<file path="src/rtl/regdump_pkg.sv">
// Shared types and default sizing for the register-file dump engine.
package regdump_pkg;

  localparam int unsigned NUM_REGS_DEF = 32;
  localparam int unsigned ADDR_W_DEF   = 5;
  localparam int unsigned DATA_W_DEF   = 32;

  typedef enum logic [2:0] {
    IDLE,
    ISSUE,
    CAPT,
    VALID,
    DONE
  } state_e;

endpackage

</file>
<file path="src/rtl/regfile_dump_reader_if.sv">
// Valid/ready beat stream from the dump engine to a trace or debug sink.
interface regfile_dump_reader_if
  import regdump_pkg::*;
#(
  parameter int unsigned ADDR_W = ADDR_W_DEF,
  parameter int unsigned DATA_W = DATA_W_DEF
);

  logic              out_valid;
  logic              out_ready;
  logic [ADDR_W-1:0] out_index;
  logic [DATA_W-1:0] out_data;
  logic              out_last;
  logic              out_sum;

  modport master (
    output out_valid, out_index, out_data, out_last, out_sum,
    input  out_ready
  );

  modport slave (
    input  out_valid, out_index, out_data, out_last, out_sum,
    output out_ready
  );

endinterface

</file>
<file path="src/rtl/regdump_xor_acc.sv">
// Running XOR of every register value captured during a dump.
module regdump_xor_acc
  import regdump_pkg::*;
#(
  parameter int unsigned DATA_W = DATA_W_DEF
) (
  input  logic              clk,
  input  logic              rst_n,
  input  logic              clr,
  input  logic              en,
  input  logic [DATA_W-1:0] din,
  output logic [DATA_W-1:0] acc
);

  logic [DATA_W-1:0] acc_q, acc_d;

  always_comb begin
    acc_d = acc_q;
    if (clr)     acc_d = '0;
    else if (en) acc_d = acc_q ^ din;
  end

  always_ff @(posedge clk or negedge rst_n) begin
    if (!rst_n) acc_q <= '0;
    else        acc_q <= acc_d;
  end

  assign acc = acc_q;

endmodule

</file>
<file path="src/rtl/regfile_dump_reader.sv">
// Walks every register through read port 1 and streams one beat per register.
// Define REGDUMP_CHECKSUM_EN to append an XOR checksum beat after the last register.
module regfile_dump_reader
  import regdump_pkg::*;
#(
  parameter int unsigned NUM_REGS = NUM_REGS_DEF,
  parameter int unsigned ADDR_W   = ADDR_W_DEF,
  parameter int unsigned DATA_W   = DATA_W_DEF
) (
  input  logic                  clk,
  input  logic                  rst_n,
  input  logic                  start,
  input  logic                  rf_we,
  output logic [ADDR_W-1:0]     rf_addr,
  input  logic [DATA_W-1:0]     rf_rd,
  regfile_dump_reader_if.master dump,
  output logic                  busy,
  output logic                  done
);

  localparam logic [ADDR_W-1:0] LAST_IDX = ADDR_W'(NUM_REGS - 1);

`ifdef REGDUMP_CHECKSUM_EN
  localparam bit SUM_EN = 1'b1;
`else
  localparam bit SUM_EN = 1'b0;
`endif

  state_e            state_q, state_d;
  logic [ADDR_W-1:0] idx_q, idx_d;
  logic [ADDR_W-1:0] index_q, index_d;
  logic [DATA_W-1:0] data_q, data_d;
  logic              last_q, last_d;
  logic              sum_phase_q, sum_phase_d;
  logic              is_last_reg;
  logic [DATA_W-1:0] acc;

  assign is_last_reg = (idx_q == LAST_IDX);

  // NOTE: every always_comb output is given a default first, so no path can infer a latch.
  always_comb begin
    state_d     = state_q;
    idx_d       = idx_q;
    index_d     = index_q;
    data_d      = data_q;
    last_d      = last_q;
    sum_phase_d = sum_phase_q;
    unique case (state_q)
      IDLE: begin
        if (start) begin
          idx_d       = '0;
          sum_phase_d = 1'b0;
          state_d     = ISSUE;
        end
      end
      // A CPU write owns RD1 this edge; the checksum beat never touches the register file.
      ISSUE: begin
        if (!rf_we || sum_phase_q) state_d = CAPT;
      end
      CAPT: begin
        state_d = VALID;
        index_d = sum_phase_q ? '0  : idx_q;
        data_d  = sum_phase_q ? acc : rf_rd;
        last_d  = sum_phase_q || (is_last_reg && !SUM_EN);
      end
      VALID: begin
        if (dump.out_ready) begin
          if (last_q) begin
            state_d = DONE;
          end else if (is_last_reg) begin
            sum_phase_d = 1'b1;
            state_d     = ISSUE;
          end else begin
            idx_d   = idx_q + 1'b1;
            state_d = ISSUE;
          end
        end
      end
      DONE:    state_d = IDLE;
      default: state_d = IDLE;
    endcase
  end

  // NOTE: sequential state uses non-blocking assignments so every flop samples pre-edge values.
  always_ff @(posedge clk or negedge rst_n) begin
    if (!rst_n) begin
      state_q     <= IDLE;
      idx_q       <= '0;
      index_q     <= '0;
      data_q      <= '0;
      last_q      <= 1'b0;
      sum_phase_q <= 1'b0;
    end else begin
      state_q     <= state_d;
      idx_q       <= idx_d;
      index_q     <= index_d;
      data_q      <= data_d;
      last_q      <= last_d;
      sum_phase_q <= sum_phase_d;
    end
  end

`ifdef REGDUMP_CHECKSUM_EN
  regdump_xor_acc #(
    .DATA_W (DATA_W)
  ) u_xor_acc (
    .clk   (clk),
    .rst_n (rst_n),
    .clr   ((state_q == IDLE) && start),
    .en    ((state_q == CAPT) && !sum_phase_q),
    .din   (rf_rd),
    .acc   (acc)
  );
  assign dump.out_sum = sum_phase_q && (state_q == VALID);
`else
  assign acc          = '0;
  assign dump.out_sum = 1'b0;
`endif

  assign busy           = (state_q != IDLE);
  assign done           = (state_q == DONE);
  assign rf_addr        = busy ? idx_q : '0;
  assign dump.out_valid = (state_q == VALID);
  assign dump.out_index = index_q;
  assign dump.out_data  = data_q;
  assign dump.out_last  = last_q;

endmodule

</file>
<file path="src/flat_wrapper.sv">
// flat-port wrapper written by rule: the top's interface ports become plain ports
module regfile_dump_reader_flat import regdump_pkg::*;
#(
  parameter int unsigned NUM_REGS = NUM_REGS_DEF,
  parameter int unsigned ADDR_W   = ADDR_W_DEF,
  parameter int unsigned DATA_W   = DATA_W_DEF
)
  (clk, rst_n, start, rf_we, rf_addr, rf_rd, busy, done, dump_out_valid, dump_out_index, dump_out_data, dump_out_last, dump_out_sum, dump_out_ready);
  regfile_dump_reader_if #(.ADDR_W(ADDR_W), .DATA_W(DATA_W)) dump_i ();
  input  logic clk;
  input  logic rst_n;
  input  logic start;
  input  logic rf_we;
  output logic [ADDR_W-1:0] rf_addr;
  input  logic [DATA_W-1:0] rf_rd;
  output logic busy;
  output logic done;
  output wire logic [$bits(dump_i.out_valid)-1:0] dump_out_valid;
  output wire logic [$bits(dump_i.out_index)-1:0] dump_out_index;
  output wire logic [$bits(dump_i.out_data)-1:0] dump_out_data;
  output wire logic [$bits(dump_i.out_last)-1:0] dump_out_last;
  output wire logic [$bits(dump_i.out_sum)-1:0] dump_out_sum;
  input wire logic [$bits(dump_i.out_ready)-1:0] dump_out_ready;
  assign dump_out_valid = dump_i.out_valid;
  assign dump_out_index = dump_i.out_index;
  assign dump_out_data = dump_i.out_data;
  assign dump_out_last = dump_i.out_last;
  assign dump_out_sum = dump_i.out_sum;
  assign dump_i.out_ready = dump_out_ready;
  regfile_dump_reader #(.NUM_REGS(NUM_REGS), .ADDR_W(ADDR_W), .DATA_W(DATA_W)) u_core (.clk(clk), .rst_n(rst_n), .start(start), .rf_we(rf_we), .rf_addr(rf_addr), .rf_rd(rf_rd), .dump(dump_i), .busy(busy), .done(done));
endmodule
</file>
<file path="config.mk">
export PLATFORM = asap7
export DESIGN_NAME = regfile_dump_reader_flat
export DESIGN_NICKNAME = d
export VERILOG_FILES = /design/src/rtl/regdump_pkg.sv /design/src/rtl/regfile_dump_reader_if.sv /design/src/rtl/regdump_xor_acc.sv /design/src/rtl/regfile_dump_reader.sv /design/src/flat_wrapper.sv
export SDC_FILE = /design/constraint.sdc
export NUM_CORES = 1
export LEC_CHECK = 0
export BUFFER_PORTS_ARGS = -buffer_cell BUFx2_ASAP7_75t_R
export CAP_MARGIN = 20
export CORE_UTILIZATION = 25
export CORNER = BC
export DETAILED_ROUTE_END_ITERATION = 7
export HOLD_SLACK_MARGIN = 2.0
export PLACE_DENSITY = 0.43
export SYNTH_ARGS = -nofsm -noshare
export SYNTH_HDL_FRONTEND = slang
export SYNTH_HIERARCHICAL = 1
export SYNTH_MINIMUM_KEEP_SIZE = 0
export SYNTH_SLANG_ARGS = --single-unit
</file>
<file path="constraint.sdc">
# times in ps, capacitances in fF
create_clock -name clk -period 320 [get_ports clk]
set_input_delay 0 -clock clk [delete_from_list [all_inputs] [get_ports clk]]
set_output_delay 0 -clock clk [all_outputs]
set_load 0.5 [all_outputs]
</file>
==> results.ini, run 1 <==
[global_route]
grt-ovfl-total = 0
track_usage = 0.05751
grt_pass1_vias = 2982
grt_pass1_wl_mm = 1.427
grt_max_degree = 48

[final_layout]
final_nets = 507
syn2layout_area_growth_pct = 49.47
final_common_cell = BUFx2
final_cell_mix = BUFx2, INVx1, DFFASRHQNx1, TIEHIx1, AND3x1
drive_above_1_share = 0.4883
final_area_sq_um = 51.85
diodes = 0
final_util = 0.3811

[synth]
yosysWarnings = 33
ys_seq_area_frac = 0.5137
synth_cell_types = 29
synth_area_per_cell_sq_um = 0.1404
synth.ff_latch_count = 47
netlist_area_sq_um = 34.69
synth_cells = 247

[timing]
finalSetupViolCount = 0
clock.fmax_mhz = 4440
clock_skew_ps = 2.203
finalCritPeriodShare = 0.7038
slew_headroom = 0.6058
tightest_slew_ps = 126.2
finalHoldViolations = 0
period_needed_ps = 225.2
holdWs_ps = 3.874
slew_viol_final = 0
tns_ps = 0
grt_setup_unrepaired = no

[cts]
htree_levels = 2
cts_buffers = 5
cts_tree = built
cts_setup_buffers = 0
clk_latency_ps = 43
hold_buffers = 101
ctsRootBufferMaster = BUFx4
cts.path.max_buffers = 2
cts_sinks = 47
cts_resized = 0
clkSlewWorstSetupHoldPaths_ps = 19

[detailed_routing]
drc = 0
drt-initial-drc-count = 63
avgRoutedWirePerCell_um = 1.555
drt_pre_antenna_iters = 3
postRouteAntennaNets = 0
routed_wl_um = 866
viasPerCell = 5.456
vias = 3039

[power]
leakagePower_nw = 24.46
ir_drop_mv = 5.647
cellPowerDensity_nw_per_um2 = 22530

[run]
cap_violations = 0

[run_status]
outcome = completed

[place]
gp_congestion = 0.5151
io_buffers = 82
hpwlAfterDp_um = 567.2
dpl-instance-area_sq_um = 43.23

[min_path]
worstHoldPathType = in -> reg

[worst_setup_path]
cpPeakStageDelay_ps = 72
path_cells = INVx1 > OR3x1 > BUFx3 > AO21x2
end_kind = flip-flop
crit_slowest_cell = DFFASRHQNx1
worstSetupPathType = reg -> reg
critical_path_required_ps = 351
worstPathArrival_ps = 256
crit_path_max_fanout = 22
crit_path_start_kind = flip-flop

[die]
io_pins = 84
die_x_um = 13.78
die_area_sq_um = 189.8
initial_utilization = 0.2550
core_area_sq_um = 136.0
die_h_um = 13.78
rows = 43

-- final cells by class --
cell class | instances | area [sq um]
tap | 86 | 2.508
fill | 741 | 84.20
timing repair buffer | 191 | 13.97
clock buffer | 8 | 0.8894
tie | 48 | 2.100
inverter | 51 | 2.318
sequential | 47 | 17.82
multi-input combinational | 126 | 12.25
-- metal layers --
metal,wire length (um),up-vias,global-route usage
M7,0,-,0
M6,0,0,0
M5,43,0,0.02183
M4,61,47,0.02237
M3,391,142,0.1046
M2,368,1657,0.1343
M1,-,1193,-
-- final timing paths --
check | startpoint | end | slack [ps] | cells after the start
min reg2reg | u_core/dump.out_index[3] | u_core/dump.out_index[3] | 38 | 1
max | u_core/state_q[0] | u_core/dump.out_data[9] | 95 | 4
min in group asynchronous | rst_n | u_core/dump.out_data[12] | 10 | 4
max in group asynchronous | rst_n | u_core/dump.out_data[20] | 247 | 5
max reg2reg | u_core/state_q[0] | u_core/dump.out_data[9] | 95 | 4
min | dump_out_ready | u_core/state_q[1] | 4 | 5
-- per-stage QoR --
stage / power [mW] / cells / setup WS (ps)
CTS: 1.175 / 552 / 96.29
global route: 1.223 / 557 / 84.39
finish: 1.168 / 557 / 94.78
detailed placement: 0.9526 / 443 / 98.37
global placement: 0.9508 / 443 / 102.2
floorplan: 0.8497 / 293 / 158.5
-- where the power goes --
part / total, mW / switching, mW / internal, mW
registers: 0.396 / 0.0639 / 0.332
clock network: 0.137 / 0.0704 / 0.0666
logic: 0.635 / 0.286 / 0.349
-- critical path: cells and delay by family (launching register included) --
family / cells / cell delay (ps)
buffers and inverters: 2 / 58
AO/OA/AOI/OAI: 1 / 23
flip-flops: 1 / 72
AND/OR/NAND/NOR: 1 / 48
-- Yosys cell counts (all sizes together) --
library cell   n  share of area
OR4            3         0.0092
OA21           1         0.0029
OR5            3          0.010
INV           51          0.067
AO21          41           0.11
BUF           21          0.064
TIEHI          1         0.0013
OAI21          7          0.024
AND3          36          0.091
OR3           11          0.030
NOR2           7          0.018
TIELO          1         0.0013
OR2            3         0.0076
AOI21          3          0.010
AND5           1         0.0034
DFFASRHQN     47           0.51
AND4           1         0.0029
AND2           1         0.0025
NAND2          3         0.0092
AOI22          5          0.021
-- cells by family after synthesis --
logic type | share of synthesized area
simple gates | 0.1837
flops | 0.5137
compound gates | 0.1694
other cells | 0.002522
buf+inv | 0.1307
-- registers in the layout, indices dropped and copies added (netlist names) --
signal,count
u_core/dump.out_data,32
u_core/dump.out_last,1
u_core/idx_q,5
u_core/sum_phase_q,1
u_core/state_q,3
u_core/dump.out_index,5
No activity file was read; power rests on OpenSTA's default activity.
==> run 2: changes to the inputs <==
ABC_AREA = 1   (was not set)
PLACE_DENSITY = 0.45   (was 0.43)
clock period = 190 ps   (was 320 ps; I/O delays follow)
==> run 2 against run 1 <==
  * Critical path depth up 4
  * Global-route usage is 0.43 points lower
  * Total power increased by 59%
==> results.ini, run 2 <==
[run_status]
outcome = completed

[worst_setup_path]
setup.worst_path.end = u_core/idx_q[1]
r2r_end = u_core/idx_q[1]
end_kind = flip-flop
regToRegStartpoint = u_core/state_q[1]
ff2ff_setup_slack_ps = 7  ; -88 ps
crit_path_max_fanout = 4  ; -82%
worstSetupPathType = reg -> reg
reg2reg_depth = 8  ; +4
critical_path_required_ps = 220  ; -131 ps
worstPathArrival_ps = 213  ; -43 ps
crit_start = u_core/state_q[1]
crit_path_start_kind = flip-flop

[global_route]
grt_busiest_layer = M2
grt_max_degree = 35  ; -27%
grt-ovfl-total = 0  ; unchanged
track_usage = 0.05318  ; -0.004330
grtUsagem4 = 0.01956  ; -0.002807
use_m3 = 0.1015  ; -0.003078
grt_pass1_vias = 2794  ; -6.3%
grt_pass1_wl_mm = 1.307  ; -8.4%
grtUsagem2 = 0.1184  ; -0.01597

[power]
power_mw = 1.860  ; +59%
leakagePower_nw = 24.96  ; +2.0%
ir_drop_mv = 8.275  ; +47%
cellPowerDensity_nw_per_um2 = 33590  ; +49%

[timing]
period_needed_ps = 183.2  ; -42.00 ps
slew_viol_final = 0  ; unchanged
finalSetupViolCount = 0  ; unchanged
clock_skew_ps = 2.767  ; +0.5630 ps
slew_headroom = 0.8243  ; +0.2185
finalHoldViolations = 0  ; unchanged
grt_setup_unrepaired = no
clock.fmax_mhz = 5458  ; +23%
finalCritPeriodShare = 0.9643  ; +0.2605
setup_ws_ps = 6.777  ; -88.00 ps
holdWs_ps = 2.864  ; -1.010 ps
tns_ps = 0  ; unchanged
tightest_slew_ps = 56.23  ; -69.92 ps

[final_layout]
final_util = 0.4088  ; +0.02771
fillers = 705  ; -4.9%
final_common_cell = BUFx2
final_area_sq_um = 55.36  ; +6.8%
diodes = 0  ; unchanged
syn2layout_area_growth_pct = 61.57
largest_register_ffs = 32  ; unchanged
final_cell_mix = BUFx2, INVx1, DFFASRHQNx1, TIEHIx1
final_cells = 572  ; +2.7%
drive_above_1_share = 0.5617  ; +0.07341
final_nets = 522  ; +3.0%

[detailed_routing]
avgRoutedWirePerCell_um = 1.470  ; -5.4%
drt_pre_antenna_iters = 3  ; unchanged
wl_m2_um = 334  ; -9.2%
vias = 2965  ; -2.4%
wl_m3_um = 405  ; +3.6%
postRouteAntennaNets = 0  ; unchanged
viasPerCell = 5.184  ; -5.0%
drc = 0  ; unchanged
m4WireLength_um = 57  ; -6.6%
routed_wl_um = 841  ; -2.9%
drt-initial-drc-count = 57  ; -9.5%

[die]
initial_utilization = 0.2530  ; -0.001943
rows = 43  ; unchanged
die_h_um = 13.71  ; -0.52%
die_x_um = 13.71  ; -0.52%
core_area_sq_um = 135.4  ; -0.46%
die_area_sq_um = 187.9  ; -1.0%
io_pins = 84  ; unchanged

[cts]
cts_resized = 0  ; unchanged
cts_sinks = 47  ; unchanged
htree_levels = 2  ; unchanged
clkSlewWorstSetupHoldPaths_ps = 20  ; about the same
cts_tree = built
ctsRootBufferMaster = BUFx4
clk_latency_ps = 43  ; about the same
cts_buffers = 5  ; unchanged
cts.path.max_buffers = 2  ; unchanged

[synth]
ys_seq_area_frac = 0.5200  ; +0.006339
synth_common_cells = INVx1, DFFASRHQNx1, AO22x1, AO22x2, NOR2x1
synth_area_leaders = DFFASRHQNx1, AO22x2, AO22x1
synth.most_common_cell = INVx1
synth_cells = 215  ; -13%
netlist_area_sq_um = 34.26  ; -1.2%
yosysWarnings = 33  ; unchanged
synth_cell_types = 26  ; -10%
synth_area_per_cell_sq_um = 0.1594  ; +13%
synth_top_area_frac = 0.5200  ; +0.006339
synth_ff_type = DFFASRHQNx1
yosysTopAreaCell = DFFASRHQNx1
async_flop_share = 1.000  ; unchanged
synth.ff_latch_count = 47  ; unchanged

[place]
hpwlAfterDp_um = 546.7  ; -3.6%
dpl-instance-area_sq_um = 44.76  ; +3.5%
io_buffers = 82  ; unchanged
dp_cells = 429  ; -3.2%
pre_cts_ws_ps = 7.660  ; -90.71 ps
gp_congestion = 0.5290  ; +2.7%

[run]
cap_violations = 0  ; unchanged

[min_path]
worstHoldPathType = in -> reg

## run 2: critical path: stages (launching register included)
cell and delay, ps:
DFFASRHQNx1 54, BUFx3 23, INVx4 7, NAND2x2 10, NOR2x2 14, BUFx3 20, AND3x1 22, NAND3x1 9
NAND2x1 9
## run 2: kinds of logic after synthesis
family | share of synthesized area
compound gates | 0.1945
buf+inv | 0.1013
flops | 0.5200
other cells | 0.002553
simple gates | 0.1817
## run 2: layout make-up
type                            instances  area (sq um)  area share
Tie cell                               48         2.100     0.03792
Inverter                               50         2.274     0.04109
Tap cell                               86         2.508     0.04530
Sequential cell                        47         17.82      0.3218
Multi-Input combinational cell        105         12.89      0.2328
Clock inverter                          2        0.1458    0.002634
Timing Repair Buffer                  228         17.04      0.3079
Clock buffer                            6        0.5832     0.01053
## run 2: worst min path at each step
stage                     cells after the start      start                       end  slack (ps)
after floorplan                               0      rst_n   u_core/dump.out_data[0]         -17
after global placement                        1      rst_n  u_core/dump.out_data[11]           6
after detailed placement                      1      rst_n  u_core/dump.out_data[11]           6
after CTS                                     4  rf_rd[20]  u_core/dump.out_data[20]         -10
after global routing                          5  rf_rd[20]  u_core/dump.out_data[20]           2
final                                         5  rf_rd[20]  u_core/dump.out_data[20]           3
## run 2: layer usage
metal	vias up	share of wire
M7	-	0
M6	0	0
M5	0	0.051
M4	53	0.068
M3	140	0.48
M2	1596	0.40
M1	1176	-
## run 2: power breakdown
part	internal (mW)	switching (mW)	total, mW
logic	0.532	0.540	1.07
clock network	0.0758	0.120	0.196
registers	0.536	0.0565	0.592
total	1.14	0.716	1.86
## run 2: what timing repair did
action,CTS,global route
setup buffers,2,0
hold endpoints to repair,85,23
hold buffers,101,32
endpoints found under the setup margin,5,0
==> run 3: changes to the inputs <==
PLACE_DENSITY = not set   (was 0.45)
PLACE_DENSITY_LB_ADDON = 0.1   (was not set)
==> run 3 against run 2 <==
  * Fmax rose by 2.4%
  * First-iteration DRC count fell by 19%
  * Die area did not move
  * Hold slack got worse by 0.13 ps
  * Clock power rose by 2%
  * Critical path type is now reg -> out
  * Largest cell class unchanged
==> results.ini, run 3 (same netlist as run 2, synthesis figures left out) <==
[die]
initial_utilization = 0.2530  ; unchanged
die_h_um = 13.71  ; unchanged
die_area_sq_um = 187.9  ; unchanged
core_area_sq_um = 135.4  ; unchanged
io_pins = 84  ; unchanged
die_x_um = 13.71  ; unchanged
rows = 43  ; unchanged

[power]
seqPwrFrac = 0.308  ; -0.011
leakagePower_nw = 24.90  ; -0.24%
ir_drop_mv = 8.389  ; +1.4%
cellPowerDensity_nw_per_um2 = 34410  ; +2.5%
p_sw_mw = 0.7301  ; +1.9%
power_frac_comb = 0.587  ; +0.011
p_int_mw = 1.178  ; +3.0%
switching_share = 0.3826  ; -0.002583
clockPowerShare = 0.105  ; about the same

[cts]
cts.path.max_buffers = 2  ; unchanged
ctsRootBufferMaster = BUFx4
cts_resized = 0  ; unchanged
clk_latency_ps = 43  ; about the same
cts_sinks = 47  ; unchanged
cts_tree = built
clkSlewWorstSetupHoldPaths_ps = 19  ; about the same
cts_buffers = 5  ; unchanged
htree_levels = 2  ; unchanged

[place]
dp_cells = 428  ; -0.23%
dpl-instance-area_sq_um = 44.50  ; -0.59%
gp_congestion = 0.5223  ; -1.3%
io_buffers = 82  ; unchanged
hpwlAfterDp_um = 548.7  ; +0.37%

[min_path]
worstHoldPathType = in -> reg

[detailed_routing]
drt-initial-drc-count = 46  ; -19%
vias = 2979  ; +0.47%
routed_wl_um = 827  ; -1.7%
viasPerCell = 5.181  ; about the same
wl_m2_um = 366  ; +9.6%
wl_m3_um = 368  ; -9.1%
postRouteAntennaNets = 0  ; unchanged
avgRoutedWirePerCell_um = 1.438  ; -2.2%
m4WireLength_um = 55  ; -3.5%
highest-signal-layer = M5
drc = 0  ; unchanged
drt_pre_antenna_iters = 3  ; unchanged

[final_layout]
final_area_sq_um = 55.45  ; +0.16%
largest_register_ffs = 32  ; unchanged
final_common_cell = BUFx2
fillers = 736  ; +4.4%
final_cell_mix = BUFx2, INVx1, DFFASRHQNx1, TIEHIx1
final_cells = 575  ; +0.52%
diodes = 0  ; unchanged
syn2layout_area_growth_pct = 61.83
final_nets = 525  ; +0.57%
drive_above_1_share = 0.5644  ; +0.002689
final_util = 0.4095  ; +0.0006460

[timing]
finalSetupViolCount = 0  ; unchanged
slew_headroom = 0.6487  ; -0.1756
clock.fmax_mhz = 5590  ; +2.4%
period_needed_ps = 178.9  ; -4.335 ps
slew_viol_final = 0  ; unchanged
clock_skew_ps = 2.497  ; -0.2691 ps
grt_setup_unrepaired = no
tns_ps = 0  ; unchanged
tightest_slew_ps = 112.4  ; +56.20 ps
finalHoldViolations = 0  ; unchanged
finalCritPeriodShare = 0.9415  ; -0.02282

[worst_setup_path]
worstPathArrival_ps = 179  ; -34 ps
crit_path_start_kind = flip-flop
critical_path_required_ps = 190  ; -30 ps
crit_path_max_fanout = 10  ; +6
worstSetupPathType = reg -> out
end_kind = output pin

[global_route]
grt_pass1_vias = 2788  ; -0.21%
grt-ovfl-total = 0  ; unchanged
track_usage = 0.05431  ; +0.001129
grt_pass1_wl_mm = 1.328  ; +1.6%
grt_max_degree = 31  ; -11%

[run_status]
outcome = completed

[run]
cap_violations = 0  ; unchanged

-- run 3: cell count changes in the layout (fill, tap and decap cells not counted) --
| cell | previous run | this run |
|---|---|---|
| BUFx2 | 216 | 220 |
| BUFx3 | 9 | 10 |
| BUFx6f | 4 | 2 |
-- run 3: through the flow --
stage | hold WS (ps) | total power, mW | worst slack, ps
2_1_floorplan | -16.90 | 1.298 | 9.947
3_3_place_gp | 13.50 | 1.548 | 11.06
3_5_place_dp | 13.58 | 1.544 | 8.517
4_1_cts | -11.21 | 1.904 | 5.465
5_1_grt | 2.043 | 1.998 | 2.892
6_report | 2.734 | 1.908 | 11.11
-- run 3: worst paths after layout --
kind                                     from                        to  slack (ps)  depth (start not counted)
max                         u_core/state_q[0]                rf_addr[2]          11                          6
min                                  rf_rd[3]   u_core/dump.out_data[3]           3                          5
max reg2reg                 u_core/state_q[1]  u_core/dump.out_data[25]          12                          6
min reg2reg                u_core/sum_phase_q        u_core/sum_phase_q          43                          1
max in group asynchronous               rst_n  u_core/dump.out_data[10]         124                          5
min in group asynchronous               rst_n  u_core/dump.out_data[28]           4                          4
-- run 3: cell type report --
class | count | area, sq um | area share
multi-input cells | 105 | 12.89 | 0.2324
tie cells | 48 | 2.100 | 0.03786
well taps | 86 | 2.508 | 0.04523
repair buffers | 231 | 17.13 | 0.3090
inverters | 50 | 2.274 | 0.04102
clock inverters | 2 | 0.1458 | 0.002630
flip-flops and latches | 47 | 17.82 | 0.3213
clock buffers | 6 | 0.5832 | 0.01052
-- run 3: power groups by stage --
stage	clock, mW	combinational, mW	sequential [mW]
final	0.200	1.12	0.588
after global routing	0.217	1.19	0.594
after CTS	0.207	1.11	0.590
after detailed placement	0	0.936	0.608
after global placement	0	0.940	0.608
after floorplan	0	0.691	0.607
-- run 3: routing by layer --
layer	vias to the layer above	global-route usage
M2	1621	0.1330
M1	1182	-
M3	133	0.09769
M6	0	0
M5	0	0.01955
M4	43	0.01707
M7	-	0
-- run 3: what timing repair did --
action / in CTS / in global routing
setup buffers: 1 / 1
endpoints found under the setup margin: 5 / 15
hold buffers: 102 / 35
hold endpoints to repair: 83 / 24
-- run 3: worst max-delay path: stages, from the launching register on --
cell         delay [ps]
DFFASRHQNx1          44
BUFx6f               20
NAND2x2              13
NOR2x2               11
BUFx3                20
NOR2x1                9
BUFx2                14
